## config.mk

```make
export PLATFORM = asap7
export DESIGN_NAME = i2c_byte_engine
export DESIGN_NICKNAME = d
export VERILOG_FILES = /design/src/rtl/i2c_pkg.sv /design/src/rtl/i2c_sda_drive.sv /design/src/rtl/i2c_byte_engine.sv
export SDC_FILE = /design/constraint.sdc
export NUM_CORES = 1
export LEC_CHECK = 0
export BUFFER_PORTS_ARGS = -buffer_cell BUFx2_ASAP7_75t_R
export CAP_MARGIN = 5
export CORE_MARGIN = 0.75
export CORE_UTILIZATION = 45
export CORNER = BC
export CTS_CLUSTER_SIZE = 10
export DETAILED_ROUTE_END_ITERATION = 12
export GPL_TIMING_DRIVEN = 0
export HOLD_SLACK_MARGIN = 15.0
export PLACE_DENSITY_LB_ADDON = 0.05
export SYNTH_ARGS = -nofsm -noshare
export SYNTH_HDL_FRONTEND = slang
export SYNTH_SLANG_ARGS = --single-unit
```

## constraint.sdc

```tcl
# times in ps, capacitances in fF
create_clock -name scl -period 220 [get_ports scl]
set_input_delay 11 -clock scl [delete_from_list [all_inputs] [get_ports scl]]
set_output_delay 11 -clock scl [all_outputs]
set_load 1 [all_outputs]
```

## src/rtl/i2c_pkg.sv

```systemverilog
// Shared I2C subordinate definitions: byte-engine states, bit-slot indices
// and ACK levels, used by the byte engine, clockcount and the register file.
package i2c_pkg;

    typedef enum logic [2:0] {
        S_IDLE,
        S_ADDR,
        S_ADDR_ACK,
        S_WR,
        S_WR_ACK,
        S_RD,
        S_RD_ACK
    } i2c_state_t;

    localparam logic [3:0] BIT_ACK  = 4'd8;
    localparam logic [3:0] BIT_LAST = 4'd7;

    localparam logic ACK  = 1'b0;
    localparam logic NACK = 1'b1;

    // SDA pull-down request implied by the state after a posedge update.
    function automatic logic sda_pull(input i2c_state_t st,
                                      input logic [7:0] txsr);
        logic v;
        v = 1'b0;
        unique case (st)
            S_ADDR_ACK: v = 1'b1;
            S_WR_ACK:   v = 1'b1;
            S_RD:       v = ~txsr[7];
            default:    v = 1'b0;
        endcase
        return v;
    endfunction

endpackage

```

## src/rtl/i2c_sda_drive.sv

```systemverilog
// Negedge retiming flop for the SDA pull-down, so SDA only moves while
// SCL is low.
module i2c_sda_drive (
    input  logic i_scl,
    input  logic i_rst,
    input  logic i_oe,
    output logic o_sda_oe
);

    logic r_oe;

    always_ff @(negedge i_scl) begin
        if (!i_rst) begin
            r_oe <= 1'b0;
        end else begin
            r_oe <= i_oe;
        end
    end

    assign o_sda_oe = r_oe;

endmodule

```

## src/rtl/i2c_byte_engine.sv

```systemverilog
// I2C subordinate byte engine: address match, write byte assembly,
// read byte shifting and ACK generation driven by clockcount's bit index.
module i2c_byte_engine
    import i2c_pkg::*;
#(
    parameter logic [6:0] ADDR = 7'h42
) (
    input  logic       scl,
    input  logic       rst,
    input  logic       sda_in,
    input  logic       start,
    input  logic       stop,
    input  logic [3:0] count,
    input  logic [7:0] tx_data,
    output logic       sda_oe,
    output logic [7:0] rx_data,
    output logic       rx_valid,
    output logic       tx_load,
    output logic       rw,
    output logic       selected
);

    i2c_state_t r_state;
    logic [7:0] r_sr;
    logic [7:0] r_txsr;
    logic [7:0] r_rx_data;
    logic       r_rx_valid;
    logic       r_tx_load;
    logic       r_rw;
    logic       r_sel;

    logic [7:0] w_byte;
    logic       w_oe;

    assign w_byte = {r_sr[6:0], sda_in};
    assign w_oe   = sda_pull(r_state, r_txsr);

    always_ff @(posedge scl) begin
        if (!rst) begin
            r_state    <= S_IDLE;
            r_sr       <= 8'h00;
            r_txsr     <= 8'h00;
            r_rx_data  <= 8'h00;
            r_rx_valid <= 1'b0;
            r_tx_load  <= 1'b0;
            r_rw       <= 1'b0;
            r_sel      <= 1'b0;
        end else begin
            r_rx_valid <= 1'b0;
            r_tx_load  <= 1'b0;
            if (start) begin
                r_state <= S_ADDR;
                r_sr    <= 8'h00;
                r_sel   <= 1'b0;
            end else if (stop) begin
                r_state <= S_IDLE;
                r_sel   <= 1'b0;
            end else begin
                unique case (r_state)
                    S_IDLE: begin
                    end
                    S_ADDR: begin
                        if (count < BIT_LAST) begin
                            r_sr <= w_byte;
                        end else if (count == BIT_LAST) begin
                            r_sr <= w_byte;
                            if (w_byte[7:1] == ADDR) begin
                                r_rw    <= w_byte[0];
                                r_sel   <= 1'b1;
                                r_state <= S_ADDR_ACK;
                            end else begin
                                r_sel   <= 1'b0;
                                r_state <= S_IDLE;
                            end
                        end else begin
                            r_sel   <= 1'b0;
                            r_state <= S_IDLE;
                        end
                    end
                    S_ADDR_ACK: begin
                        if (count == BIT_ACK) begin
                            if (r_rw) begin
                                r_txsr    <= tx_data;
                                r_tx_load <= 1'b1;
                                r_state   <= S_RD;
                            end else begin
                                r_state   <= S_WR;
                            end
                        end else begin
                            r_sel   <= 1'b0;
                            r_state <= S_IDLE;
                        end
                    end
                    S_WR: begin
                        if (count < BIT_LAST) begin
                            r_sr <= w_byte;
                        end else if (count == BIT_LAST) begin
                            r_sr       <= w_byte;
                            r_rx_data  <= w_byte;
                            r_rx_valid <= 1'b1;
                            r_state    <= S_WR_ACK;
                        end else begin
                            r_sel   <= 1'b0;
                            r_state <= S_IDLE;
                        end
                    end
                    S_WR_ACK: begin
                        if (count == BIT_ACK) begin
                            r_state <= S_WR;
                        end else begin
                            r_sel   <= 1'b0;
                            r_state <= S_IDLE;
                        end
                    end
                    S_RD: begin
                        if (count < BIT_LAST) begin
                            r_txsr <= {r_txsr[6:0], 1'b0};
                        end else if (count == BIT_LAST) begin
                            r_state <= S_RD_ACK;
                        end else begin
                            r_sel   <= 1'b0;
                            r_state <= S_IDLE;
                        end
                    end
                    S_RD_ACK: begin
                        // Master ACK asks for another byte; NACK ends the read.
                        if (count == BIT_ACK && sda_in == ACK) begin
                            r_txsr    <= tx_data;
                            r_tx_load <= 1'b1;
                            r_state   <= S_RD;
                        end else begin
                            r_sel   <= 1'b0;
                            r_state <= S_IDLE;
                        end
                    end
                    default: begin
                        r_sel   <= 1'b0;
                        r_state <= S_IDLE;
                    end
                endcase
            end
        end
    end

    i2c_sda_drive u_sda_drive (
        .i_scl    (scl),
        .i_rst    (rst),
        .i_oe     (w_oe),
        .o_sda_oe (sda_oe)
    );

    assign rx_data  = r_rx_data;
    assign rx_valid = r_rx_valid;
    assign tx_load  = r_tx_load;
    assign rw       = r_rw;
    assign selected = r_sel;

endmodule

```

* Word-level counts from Yosys, hierarchy flattened
Index checks and enable logic that the tools add are counted.
Word-level totals: bits of input ports 17, memories 0, output and inout bits 13, latch bits 0, register bits 31, logic and storage cells 95, memory bits (read-only) 0, memory bits (writable) 0
Operators by class: bitwise operators 8, multiply operators 0, reduce and logical (&&, ||, !) cells 17, eq/ne operators 24, $lt $le $gt $ge 1, add/subtract/negate cells 0, shift operators 0, muxes and demuxes 35, divide/modulo/power cells 0
Operators with widths (number):
- $mux W8 | 4
- $mux W3 | 9
- $pmux W8 S3 | 1
- $ne A2 B2 Y1 const B | 11
- $pmux W3 S7 | 1
- $mux W7 | 2
- $mux W1 | 13
- $ne A4 B4 Y1 const B | 3
- $reduce_and A6 Y1 | 2
- $eq A3 B3 Y1 const B | 3
- $not A1 Y1 | 8
- $reduce_and A4 Y1 | 2
- $reduce_or A2 Y1 | 4
- $eq A7 B7 Y1 const B | 1
- $reduce_and A7 Y1 | 1
- $eq A3 B2 Y1 const B | 2
- $pmux W1 S5 | 1
- $reduce_and A5 Y1 | 1
- $reduce_or A5 Y1 | 1
- $eq A4 B3 Y1 const B | 1
- $eq A4 B4 Y1 const B | 1
- $lt A4 B3 Y1 const B | 1
- $mux W2 | 2
- $pmux W1 S2 | 2
- other kinds (8) | 8

* Logic depth before layout (Yosys ltp)
Gate-level depths: netlist (run 1).
word-level depth 7, depth in mapped cells 7, depth with buffers taken out 5

* Hierarchy
A second synthesis (run 1) with hierarchy kept.
Unflattened totals: cell total of the unflattened synthesis 187, area, all modules 24.261 um2
By module, submodules not included:
- i2c_byte_engine | area each 23.780 um2, seq. area each 8.748 um2, cells each 184, instances 1
- i2c_sda_drive | area each 0.481 um2, seq. area each 0.292 um2, cells each 3, instances 1

==> results of run 1 <==
## flip-flops by register name, indices dropped and copies added (netlist names)
name                  flops
tx_load                   1
r_sr                      7
rx_valid                  1
rw                        1
r_state                   3
u_sda_drive.o_sda_oe      1
rx_data                   8
selected                  1
r_txsr                    8
## stage by stage
step | hold WS (ps) | utilization | area (um2)
CTS | 16.58 | 0.5850 | 29.50
global route | 15.27 | 0.5879 | 29.64
global placement | 35.92 | 0.5376 | 27.10
detailed placement | 35.91 | 0.5376 | 27.10
floorplan | 16.59 | - | 23.55
finish | 17.26 | 0.5879 | 29.64
## cell usage after synthesis
cell | number | area [um2]
BUFx2 | 7 | 0.5103
NOR2x1 | 10 | 0.8748
INVx2 | 1 | 0.05832
NOR3x2 | 1 | 0.2916
INVx3 | 1 | 0.07290
OR5x1 | 6 | 0.6998
BUFx6f | 2 | 0.2916
OR3x1 | 3 | 0.2624
AOI21x1 | 3 | 0.3499
NAND3x1 | 1 | 0.1604
OA21x2 | 6 | 0.6124
AO21x1 | 21 | 1.837
OR2x4 | 1 | 0.1166
AND4x2 | 3 | 0.3499
OR4x1 | 4 | 0.4082
INVx1 | 31 | 1.356
AND3x1 | 3 | 0.2624
DFFLQNx1 | 1 | 0.2916
NAND2x1 | 21 | 1.837
BUFx3 | 2 | 0.1750
INVx5 | 1 | 0.1021
AND5x1 | 1 | 0.1166
AO211x2 | 1 | 0.2333
OR2x2 | 1 | 0.08748
DFFHQNx1 | 30 | 8.748
AND2x2 | 2 | 0.1750
OA211x2 | 24 | 2.799
AO21x2 | 1 | 0.1021
BUFx4f | 1 | 0.1166
OAI21x1 | 2 | 0.2333
## where the power goes
part	leakage [uW]	switching, uW	internal (uW)	total, uW
sequential	0.00511	0.975	212	213
clock	0.000533	71.1	72.0	143
combinational	0.0144	20.1	19.3	39.4
## cell families after synthesis
kind of cell | Yosys count | share of synthesized area
AOI/OAI and AO/OA | 58 | 0.2621
DFF | 31 | 0.3841
buffers and inverters | 46 | 0.1140
and+or+nand+nor | 57 | 0.2398
## routing by layer
metal | track usage | vias to the layer above | wire, um | share of wire
M5 | 0.02480 | 0 | 12 | 0.026
M6 | 0 | 0 | 0 | 0
M4 | 0.02630 | 16 | 36 | 0.079
M7 | 0 | - | 0 | 0
M3 | 0.1460 | 100 | 211 | 0.46
M1 | - | 768 | - | -
M2 | 0.1878 | 968 | 195 | 0.43
## repair_timing
item	in CTS	in global routing
pin swaps	0	2
endpoints found under the setup margin	1	2
setup buffers	4	0
hold endpoints to repair	12	1
gates resized for setup	2	3
hold buffers	17	1
## area by class of cell
cell class	instances	area share
Multi-Input combinational cell	115	0.3984
Sequential cell	31	0.3050
Timing Repair Buffer	50	0.1274
Inverter	34	0.05362
Tap cell	52	0.05116
Buffer	12	0.04033
Clock buffer	7	0.02410
## worst max-delay path: cells and delay by family (launching register included)
family          cells  cell delay, ps
flops               1              40
buf+inv             1              18
compound gates      2              40
## worst max-delay path by stage
stage                     depth (start not counted)                         endpoint  slack [ps]
after floorplan                                   3  u_sda_drive.o_sda_oe$_SDFF_NN0_          -7
after global placement                            3  u_sda_drive.o_sda_oe$_SDFF_NN0_         -10
after detailed placement                          3  u_sda_drive.o_sda_oe$_SDFF_NN0_         -10
after CTS                                         4  u_sda_drive.o_sda_oe$_SDFF_NN0_         0.4
after global routing                              2                           sda_oe          -2
final                                             3  u_sda_drive.o_sda_oe$_SDFF_NN0_           1
==> metrics.txt, run 1 <==
# TYPE chip_impl_metric gauge
chip_impl_metric{name="p_leak",unit="uW"} 0.02001
chip_impl_metric{name="die_wd",unit="um"} 8.731
chip_impl_metric{name="synth_warnings",unit=""} 1
chip_impl_metric{name="ff2ff_setup_slack",unit="ps"} 1
chip_impl_info{name="most-common-layout-cells",value="56 x BUFx2, 31 x INVx1, 30 x DFFHQNx1"} 1
chip_impl_metric{name="final-seq-area",unit="um2"} 9.040
chip_impl_info{name="rsz_0062_raised_after_global_routing",value="true"} 1
chip_impl_metric{name="synth.yosys.seq_area_share",unit=""} 0.3841
chip_impl_metric{name="routed_via_density",unit=""} 6.153
chip_impl_metric{name="clkSlewWorstSetupHoldPaths",unit="ps"} 22
chip_impl_info{name="final_common_cell",value="BUFx2"} 1
chip_impl_metric{name="final_layout_size_suffix_gt1_frac",unit=""} 0.4498
chip_impl_metric{name="whs_path_depth",unit=""} 4
chip_impl_metric{name="drv_cap",unit=""} 0
chip_impl_metric{name="final-hold-violation-count",unit=""} 0
chip_impl_info{name="run_status",value="finished clean"} 1
chip_impl_info{name="cp-end-kind",value="register"} 1
chip_impl_metric{name="route.detailed.drc",unit=""} 0
chip_impl_metric{name="post-place-cells",unit=""} 272
chip_impl_info{name="min-delay-path-class",value="in -> reg"} 1
chip_impl_metric{name="critical_path.max_stage_delay",unit="ps"} 40
chip_impl_metric{name="initial_core_util",unit=""} 0.4667
chip_impl_metric{name="global_route.overflow_total",unit=""} 0
chip_impl_info{name="root_buffer",value="BUFx2"} 1
chip_impl_metric{name="setup_tns",unit="ps"} 0
chip_impl_metric{name="cellPowerDensity",unit="nW/um2"} 13350
chip_impl_info{name="timing.critical_path.from",value="r_state[0]$_SDFFE_PN0P_"} 1
chip_impl_metric{name="global_route.usage.total",unit=""} 0.07898
chip_impl_metric{name="cts_buffer_depth",unit=""} 2
chip_impl_metric{name="cts.sink_count",unit=""} 31
chip_impl_metric{name="drt-total-wl",unit="um"} 455
chip_impl_info{name="critPathSlowestCell",value="DFFHQNx1"} 1
chip_impl_metric{name="worst_clock_skew",unit="ps"} 3.285
chip_impl_metric{name="finish.net_count",unit=""} 266
chip_impl_metric{name="multi_input_gate_area",unit="um2"} 11.81
chip_impl_metric{name="die_h",unit="um"} 8.731
chip_impl_info{name="origin_of_the_worst_min_delay_path",value="tx_data[5]"} 1
chip_impl_metric{name="antenna_cells",unit=""} 0
chip_impl_metric{name="post_synth_inst_count",unit=""} 192
chip_impl_metric{name="fin_total_pwr",unit="uW"} 395.6
chip_impl_metric{name="worst_slack",unit="ps"} 1.446
chip_impl_metric{name="area_of_the_core",unit="um2"} 50.42
chip_impl_metric{name="syn_nets",unit=""} 209
chip_impl_metric{name="clock_latency",unit="ps"} 36
chip_impl_metric{name="cts_made_buffers",unit=""} 5
chip_impl_metric{name="placement_rows",unit=""} 26
chip_impl_metric{name="dp.final_hpwl",unit="um"} 324.4
chip_impl_metric{name="grt_first_pass_wirelength",unit="um"} 774
chip_impl_metric{name="cts.htree.levels",unit=""} 2
chip_impl_metric{name="grt_max_degree",unit=""} 11
chip_impl_metric{name="post_drt_wl_per_cell",unit="um"} 1.512
chip_impl_metric{name="critical_path_required",unit="ps"} 138
chip_impl_metric{name="routabilityCongestion",unit=""} 0.5432
chip_impl_metric{name="num-fill-cells",unit=""} 296
chip_impl_metric{name="vdd_ir_drop_max",unit="uV"} 2778
chip_impl_metric{name="maxSlewViolCount",unit=""} 0
chip_impl_info{name="worst_r2r_startpoint",value="r_state[0]$_SDFFE_PN0P_"} 1
chip_impl_metric{name="reg2regPathDepth",unit=""} 3
chip_impl_metric{name="crit_path_max_fanout",unit=""} 10
chip_impl_metric{name="setup_violations",unit=""} 0
chip_impl_metric{name="router_iterations_before_antenna_repair",unit=""} 2
chip_impl_info{name="series_of_cell_instances_along_the_critical_path",value="BUFx6f, OA211x2, OA21x2"} 1
chip_impl_metric{name="top_level_ports",unit=""} 30
chip_impl_metric{name="area_growth_syn_to_layout",unit="%"} 25.96
chip_impl_metric{name="vias",unit=""} 1852
chip_impl_metric{name="port_buffer_count",unit=""} 28
chip_impl_info{name="cts_tree",value="done"} 1
chip_impl_metric{name="cp_data_arrival_time",unit="ps"} 136
chip_impl_metric{name="die_area",unit="um2"} 76.23
chip_impl_metric{name="ys_seq_elements",unit=""} 31
chip_impl_metric{name="mappedNetlistArea",unit="um2"} 23.53
chip_impl_metric{name="ant_nets",unit=""} 0
chip_impl_info{name="hold_end",value="r_txsr[5]$_SDFFE_PN0P_"} 1
chip_impl_metric{name="syn_avg_cell_area",unit="um2"} 0.1226
chip_impl_metric{name="instances_no_fill",unit=""} 301
chip_impl_info{name="worstSetupPathType",value="reg -> reg"} 1
chip_impl_metric{name="tightest_slew",unit="ps"} 59.23
chip_impl_metric{name="slew_headroom",unit=""} 0.8149
chip_impl_metric{name="via_count_of_the_first_global_routing_pass",unit=""} 1791
chip_impl_metric{name="ys_types",unit=""} 30
chip_impl_metric{name="initialDrtViolationCount",unit=""} 34
chip_impl_metric{name="dp_worst_setup_slack",unit="ps"} -10.38
chip_impl_info{name="reg2reg_to",value="u_sda_drive.o_sda_oe$_SDFF_NN0_"} 1
chip_impl_info{name="kind_of_launch_point_of_the_worst_setup_path",value="register"} 1
(Power assumes the default switching activity.)
==> run 2: changes to the inputs <==
clock period = 180 ps   (was 220 ps; I/O delays follow)
==> metrics.txt, run 2 (same netlist as run 1, synthesis figures left out) <==
# TYPE chip_impl_metric gauge
chip_impl_metric{name="clock_latency",unit="ps"} 36
chip_impl_info{name="final_common_cell",value="BUFx2"} 1
chip_impl_metric{name="drv_cap",unit=""} 0
chip_impl_metric{name="post-route-cell-area",unit="um2"} 31.06
chip_impl_metric{name="reg2regPathDepth",unit=""} 3
chip_impl_metric{name="via_count_of_the_first_global_routing_pass",unit=""} 1855
chip_impl_info{name="min-delay-path-class",value="in -> reg"} 1
chip_impl_metric{name="cts_buffer_depth",unit=""} 2
chip_impl_metric{name="route.detailed.drc",unit=""} 0
chip_impl_info{name="series_of_cell_instances_along_the_critical_path",value="BUFx6f, OA211x2, OA21x2"} 1
chip_impl_metric{name="dp.final_hpwl",unit="um"} 326.6
chip_impl_info{name="critPathSlowestCell",value="DFFHQNx1"} 1
chip_impl_metric{name="cts_made_buffers",unit=""} 5
chip_impl_info{name="cp-end-kind",value="register"} 1
chip_impl_metric{name="slew_headroom",unit=""} 0.8834
chip_impl_metric{name="die_wd",unit="um"} 8.731
chip_impl_metric{name="drt-total-wl",unit="um"} 477
chip_impl_metric{name="antenna_cells",unit=""} 0
chip_impl_metric{name="grt_first_pass_wirelength",unit="um"} 808
chip_impl_info{name="origin_of_the_worst_min_delay_path",value="tx_data[7]"} 1
chip_impl_metric{name="finalCoreUtilization",unit=""} 0.6160
chip_impl_metric{name="vdd_ir_drop_max",unit="uV"} 3976
chip_impl_metric{name="fin_total_pwr",unit="uW"} 488.5
chip_impl_metric{name="instances_no_fill",unit=""} 313
chip_impl_metric{name="global_route.usage.total",unit=""} 0.08191
chip_impl_metric{name="maxSlewViolCount",unit=""} 0
chip_impl_metric{name="die_h",unit="um"} 8.731
chip_impl_metric{name="initial_core_util",unit=""} 0.4667
chip_impl_metric{name="cts.htree.levels",unit=""} 2
chip_impl_metric{name="top_level_ports",unit=""} 30
chip_impl_info{name="run_status",value="finished with violations"} 1
chip_impl_metric{name="worst_clock_skew",unit="ps"} 2.945
chip_impl_info{name="rsz_0062_raised_after_global_routing",value="true"} 1
chip_impl_metric{name="vias",unit=""} 1930
chip_impl_info{name="cts_tree",value="done"} 1
chip_impl_info{name="worst_r2r_startpoint",value="r_state[1]$_SDFFE_PP0P_"} 1
chip_impl_metric{name="ff2ff_setup_slack",unit="ps"} -27
chip_impl_metric{name="die_area",unit="um2"} 76.23
chip_impl_info{name="hold_end",value="r_txsr[7]$_SDFFE_PN0P_"} 1
chip_impl_metric{name="area_of_the_core",unit="um2"} 50.42
chip_impl_metric{name="tightest_slew",unit="ps"} 37.30
chip_impl_metric{name="whs_path_depth",unit=""} 4
chip_impl_metric{name="global_route.overflow_total",unit=""} 0
chip_impl_metric{name="routabilityCongestion",unit=""} 0.5421
chip_impl_info{name="reg2reg_to",value="u_sda_drive.o_sda_oe$_SDFF_NN0_"} 1
chip_impl_info{name="worstSetupPathType",value="reg -> reg"} 1
chip_impl_metric{name="cts.sink_count",unit=""} 31
chip_impl_metric{name="finish.net_count",unit=""} 277
chip_impl_metric{name="routed_via_density",unit=""} 6.166
chip_impl_metric{name="grt_max_degree",unit=""} 11
chip_impl_metric{name="placement_rows",unit=""} 26
chip_impl_metric{name="post-place-cells",unit=""} 272
chip_impl_metric{name="final-hold-violation-count",unit=""} 0
chip_impl_metric{name="final_layout_size_suffix_gt1_frac",unit=""} 0.4866
chip_impl_metric{name="ant_nets",unit=""} 0
chip_impl_metric{name="worst_slack",unit="ps"} -26.54
chip_impl_metric{name="port_buffer_count",unit=""} 28
chip_impl_metric{name="area_growth_syn_to_layout",unit="%"} 31.97
chip_impl_metric{name="cellPowerDensity",unit="nW/um2"} 15730
chip_impl_info{name="failed_checks",value="setup timing"} 1
chip_impl_metric{name="router_iterations_before_antenna_repair",unit=""} 2
chip_impl_metric{name="post_drt_wl_per_cell",unit="um"} 1.524
chip_impl_info{name="root_buffer",value="BUFx2"} 1
chip_impl_info{name="most-common-layout-cells",value="61 x BUFx2, 31 x INVx1, 30 x DFFHQNx1"} 1
chip_impl_info{name="kind_of_launch_point_of_the_worst_setup_path",value="register"} 1
chip_impl_metric{name="critical_path_required",unit="ps"} 118
chip_impl_metric{name="clkSlewWorstSetupHoldPaths",unit="ps"} 21
chip_impl_metric{name="p_leak",unit="uW"} 0.02189
chip_impl_metric{name="critical_path.max_stage_delay",unit="ps"} 49
chip_impl_info{name="critPathTopFamily",value="flip-flops"} 1
chip_impl_metric{name="placed_cell_area",unit="um2"} 27.25
chip_impl_metric{name="setup_violations",unit=""} 15
chip_impl_metric{name="initialDrtViolationCount",unit=""} 49
chip_impl_metric{name="cp_num_buf_inv",unit=""} 1
chip_impl_metric{name="dp_worst_setup_slack",unit="ps"} -31.56
chip_impl_metric{name="cp_data_arrival_time",unit="ps"} 144
chip_impl_metric{name="crit_path_max_fanout",unit=""} 4
run 2: changes by cell type in the layout (fill, tap and decap cells not counted), sizes merged:
cell / previous run / this run
BUF: 69 / 81
run 2: cell type report:
type,count,area [um2]
Timing Repair Buffer,62,4.957
Buffer,11,1.166
Sequential cell,31,9.040
Inverter,34,1.589
Clock buffer,8,0.7436
Multi-Input combinational cell,115,12.04
Tap cell,52,1.516
Fill cell,290,19.36
run 2: worst max-delay path by stage:
stage                            start                              end  depth (start not counted)
3_5_place_dp   r_state[1]$_SDFFE_PP0P_  u_sda_drive.o_sda_oe$_SDFF_NN0_                          3
4_1_cts        r_state[1]$_SDFFE_PP0P_  u_sda_drive.o_sda_oe$_SDFF_NN0_                          3
3_3_place_gp   r_state[1]$_SDFFE_PP0P_  u_sda_drive.o_sda_oe$_SDFF_NN0_                          3
5_1_grt        r_state[1]$_SDFFE_PP0P_  u_sda_drive.o_sda_oe$_SDFF_NN0_                          3
2_1_floorplan  r_state[1]$_SDFFE_PP0P_  u_sda_drive.o_sda_oe$_SDFF_NN0_                          3
6_report       r_state[1]$_SDFFE_PP0P_  u_sda_drive.o_sda_oe$_SDFF_NN0_                          3
run 2: routing by layer:
layer	track usage	vias up	routed length (um)
M2	0.1823	1014	194
M7	0	-	0
M3	0.1606	103	227
M4	0.02738	23	41
M1	-	790	-
M5	0.02762	0	13
M6	0	0	0
run 2: per-stage QoR:
stage / hold slack (ps) / TNS (ps)
3_5_place_dp: 33.84 / -215.4
2_1_floorplan: 14.59 / -46.49
5_1_grt: 15.61 / -290.6
3_3_place_gp: 33.96 / -204.2
4_1_cts: 15.15 / -205.1
6_report: 16.92 / -224.1
run 2: repair_timing:
item	CTS	global route
hold buffers	18	3
pin swaps	9	7
gates resized for setup	9	4
setup buffers	10	5
endpoints found under the hold margin	15	3
setup endpoints to repair	19	23
run 2: worst register-to-register path: cells and delay by family, from the launching register on:
| family | cells | stage delay (ps) |
|---|---|---|
| compound gates | 2 | 41 |
| flops | 1 | 49 |
| buf+inv | 1 | 18 |
run 2: report_power, final:
part | internal, uW | leakage (uW) | switching, uW
combinational | 25.1 | 0.0163 | 25.4
sequential | 259 | 0.00511 | 1.21
clock | 88.7 | 0.000533 | 88.9
==> run 3: changes to the inputs <==
clock period = 185 ps   (was 180 ps; I/O delays follow)
==> metrics.txt, run 3 (same netlist as run 1, synthesis figures left out) <==
# TYPE chip_impl_metric gauge
chip_impl_metric{name="clock_latency",unit="ps"} 36
chip_impl_metric{name="area_of_the_core",unit="um2"} 50.42
chip_impl_info{name="origin_of_the_worst_min_delay_path",value="tx_data[5]"} 1
chip_impl_metric{name="global_route.usage.total",unit=""} 0.08409
chip_impl_metric{name="reg2regPathDepth",unit=""} 4
chip_impl_metric{name="tightest_slew",unit="ps"} 39.31
chip_impl_metric{name="initial_core_util",unit=""} 0.4667
chip_impl_metric{name="cp_data_arrival_time",unit="ps"} 139
chip_impl_metric{name="placed_cell_area",unit="um2"} 27.16
chip_impl_metric{name="finish.net_count",unit=""} 284
chip_impl_info{name="kind_of_launch_point_of_the_worst_setup_path",value="register"} 1
chip_impl_metric{name="cellPowerDensity",unit="nW/um2"} 15020
chip_impl_metric{name="drv_cap",unit=""} 0
chip_impl_info{name="run_status",value="finished with violations"} 1
chip_impl_metric{name="port_buffer_count",unit=""} 28
chip_impl_metric{name="vdd_ir_drop_max",unit="uV"} 4504
chip_impl_metric{name="critical_path_required",unit="ps"} 123
chip_impl_metric{name="route.detailed.drc",unit=""} 0
chip_impl_metric{name="die_h",unit="um"} 8.731
chip_impl_metric{name="post_drt_wl_per_cell",unit="um"} 1.545
chip_impl_metric{name="p_clk_frac",unit=""} 0.360
chip_impl_metric{name="m4_length",unit="um"} 43
chip_impl_metric{name="part_of_the_total_power_dissipated_in_sequential_elements",unit=""} 0.534
chip_impl_metric{name="hold-worst-slack",unit="ps"} 16.95
chip_impl_metric{name="cts_made_buffers",unit=""} 5
chip_impl_metric{name="via_count_of_the_first_global_routing_pass",unit=""} 1933
chip_impl_info{name="root_buffer",value="BUFx2"} 1
chip_impl_info{name="failed_checks",value="setup timing"} 1
chip_impl_metric{name="routabilityCongestion",unit=""} 0.5419
chip_impl_metric{name="antenna_cells",unit=""} 0
chip_impl_metric{name="grt_max_degree",unit=""} 11
chip_impl_metric{name="routed_via_density",unit=""} 6.176
chip_impl_metric{name="wl_on_m2",unit="um"} 200
chip_impl_info{name="min-delay-path-class",value="in -> reg"} 1
chip_impl_metric{name="maxSlewViolCount",unit=""} 0
chip_impl_metric{name="p_sw_frac",unit=""} 0.2354
chip_impl_metric{name="dp.final_hpwl",unit="um"} 326.3
chip_impl_metric{name="instances_no_fill",unit=""} 319
chip_impl_metric{name="cts.htree.levels",unit=""} 2
chip_impl_metric{name="combPwrFrac",unit=""} 0.106
chip_impl_metric{name="cts.sink_count",unit=""} 31
chip_impl_metric{name="global_route.overflow_total",unit=""} 0
chip_impl_metric{name="die_wd",unit="um"} 8.731
chip_impl_metric{name="setup_tns",unit="ps"} -29.06
chip_impl_metric{name="p_sw",unit="uW"} 111.7
chip_impl_metric{name="slew_headroom",unit=""} 0.8772
chip_impl_metric{name="p_int",unit="uW"} 363.0
chip_impl_info{name="highest-signal-layer",value="M5"} 1
chip_impl_metric{name="vias",unit=""} 1970
chip_impl_metric{name="grt_first_pass_wirelength",unit="um"} 824
chip_impl_metric{name="detailroute.wirelength.m3",unit="um"} 236
chip_impl_metric{name="fin_total_pwr",unit="uW"} 474.7
chip_impl_metric{name="top_level_ports",unit=""} 30
chip_impl_metric{name="worst_clock_skew",unit="ps"} 2.675
chip_impl_info{name="worstSetupPathType",value="reg -> reg"} 1
chip_impl_metric{name="ant_nets",unit=""} 0
chip_impl_info{name="rsz_0062_raised_after_global_routing",value="true"} 1
chip_impl_info{name="worst_r2r_startpoint",value="r_state[2]$_SDFFE_PP0P_"} 1
chip_impl_metric{name="final-hold-violation-count",unit=""} 0
chip_impl_metric{name="worst_slack",unit="ps"} -16.04
chip_impl_metric{name="setup_violations",unit=""} 2
chip_impl_metric{name="post-route-cell-area",unit="um2"} 31.61
chip_impl_metric{name="clkSlewWorstSetupHoldPaths",unit="ps"} 21
chip_impl_metric{name="die_area",unit="um2"} 76.23
chip_impl_metric{name="p_leak",unit="uW"} 0.02292
chip_impl_metric{name="ff2ff_setup_slack",unit="ps"} -16
chip_impl_info{name="cts_tree",value="done"} 1
chip_impl_metric{name="final_layout_size_suffix_gt1_frac",unit=""} 0.4906
chip_impl_metric{name="area_growth_syn_to_layout",unit="%"} 34.33
chip_impl_metric{name="drt-total-wl",unit="um"} 493
chip_impl_metric{name="crit_path_max_fanout",unit=""} 2
chip_impl_metric{name="whs_path_depth",unit=""} 4
chip_impl_metric{name="placement_rows",unit=""} 26
chip_impl_metric{name="initialDrtViolationCount",unit=""} 37
chip_impl_metric{name="router_iterations_before_antenna_repair",unit=""} 4
chip_impl_info{name="hold_end",value="r_txsr[5]$_SDFFE_PN0P_"} 1
chip_impl_info{name="cp-end-kind",value="register"} 1
chip_impl_info{name="reg2reg_to",value="u_sda_drive.o_sda_oe$_SDFF_NN0_"} 1
chip_impl_info{name="most-common-layout-cells",value="56 x BUFx2, 31 x INVx1, 30 x DFFHQNx1"} 1
chip_impl_info{name="final_common_cell",value="BUFx2"} 1
chip_impl_metric{name="cts_buffer_depth",unit=""} 2
chip_impl_metric{name="post-place-cells",unit=""} 272
-- run 3: area by class of cell --
type / count / area (um2)
Clock buffer: 7 / 0.7144
Inverter: 34 / 1.618
Buffer: 11 / 1.181
Tap cell: 52 / 1.516
Sequential cell: 31 / 9.040
Timing Repair Buffer: 68 / 5.570
Multi-Input combinational cell: 116 / 11.97
Fill cell: 305 / 18.81
-- run 3: layer usage --
layer | GRT usage | vias up
M4 | 0.03060 | 20
M7 | 0 | -
M1 | - | 805
M3 | 0.1668 | 110
M2 | 0.1842 | 1035
M5 | 0.02649 | 0
M6 | 0 | 0
-- run 3: timing repair --
action                                  CTS  global route
endpoints found under the hold margin    15             2
gates cloned                              1             0
resized for setup                         9             6
hold buffers                             17             2
pin swaps                                11            10
setup buffers                            18             4
endpoints found under the setup margin   18            12
-- run 3: worst max-delay path by stage --
stage,start,to,cells past startpoint
2_1_floorplan,r_state[1]$_SDFFE_PP0P_,u_sda_drive.o_sda_oe$_SDFF_NN0_,3
3_3_place_gp,r_state[1]$_SDFFE_PP0P_,u_sda_drive.o_sda_oe$_SDFF_NN0_,3
3_5_place_dp,r_state[1]$_SDFFE_PP0P_,u_sda_drive.o_sda_oe$_SDFF_NN0_,3
4_1_cts,r_state[2]$_SDFFE_PP0P_,u_sda_drive.o_sda_oe$_SDFF_NN0_,4
5_1_grt,r_state[2]$_SDFFE_PP0P_,u_sda_drive.o_sda_oe$_SDFF_NN0_,4
6_report,r_state[2]$_SDFFE_PP0P_,u_sda_drive.o_sda_oe$_SDFF_NN0_,4
-- run 3: worst max-delay path, cell delays in order, from the launching register on --
cell and delay, ps:
DFFHQNx1 41, BUFx6f 16, INVx5 4, OA211x2 24, OA21x2 17
-- run 3: power by group through the flow --
stage          clock network [uW]  registers, uW  logic, uW
2_1_floorplan                   0            263       24.7
3_3_place_gp                    0            264       38.3
3_5_place_dp                    0            264       38.6
4_1_cts                       173            253       49.3
5_1_grt                       180            253       52.7
6_report                      171            253       50.4
-- run 3: per-stage QoR --
stage	utilization	worst slack, ps
finish	0.6270	-16.04
global route	0.6270	-18.75
CTS	0.6131	-15.77
detailed placement	0.5388	-27.97
global placement	0.5388	-27.80
floorplan	-	-24.35
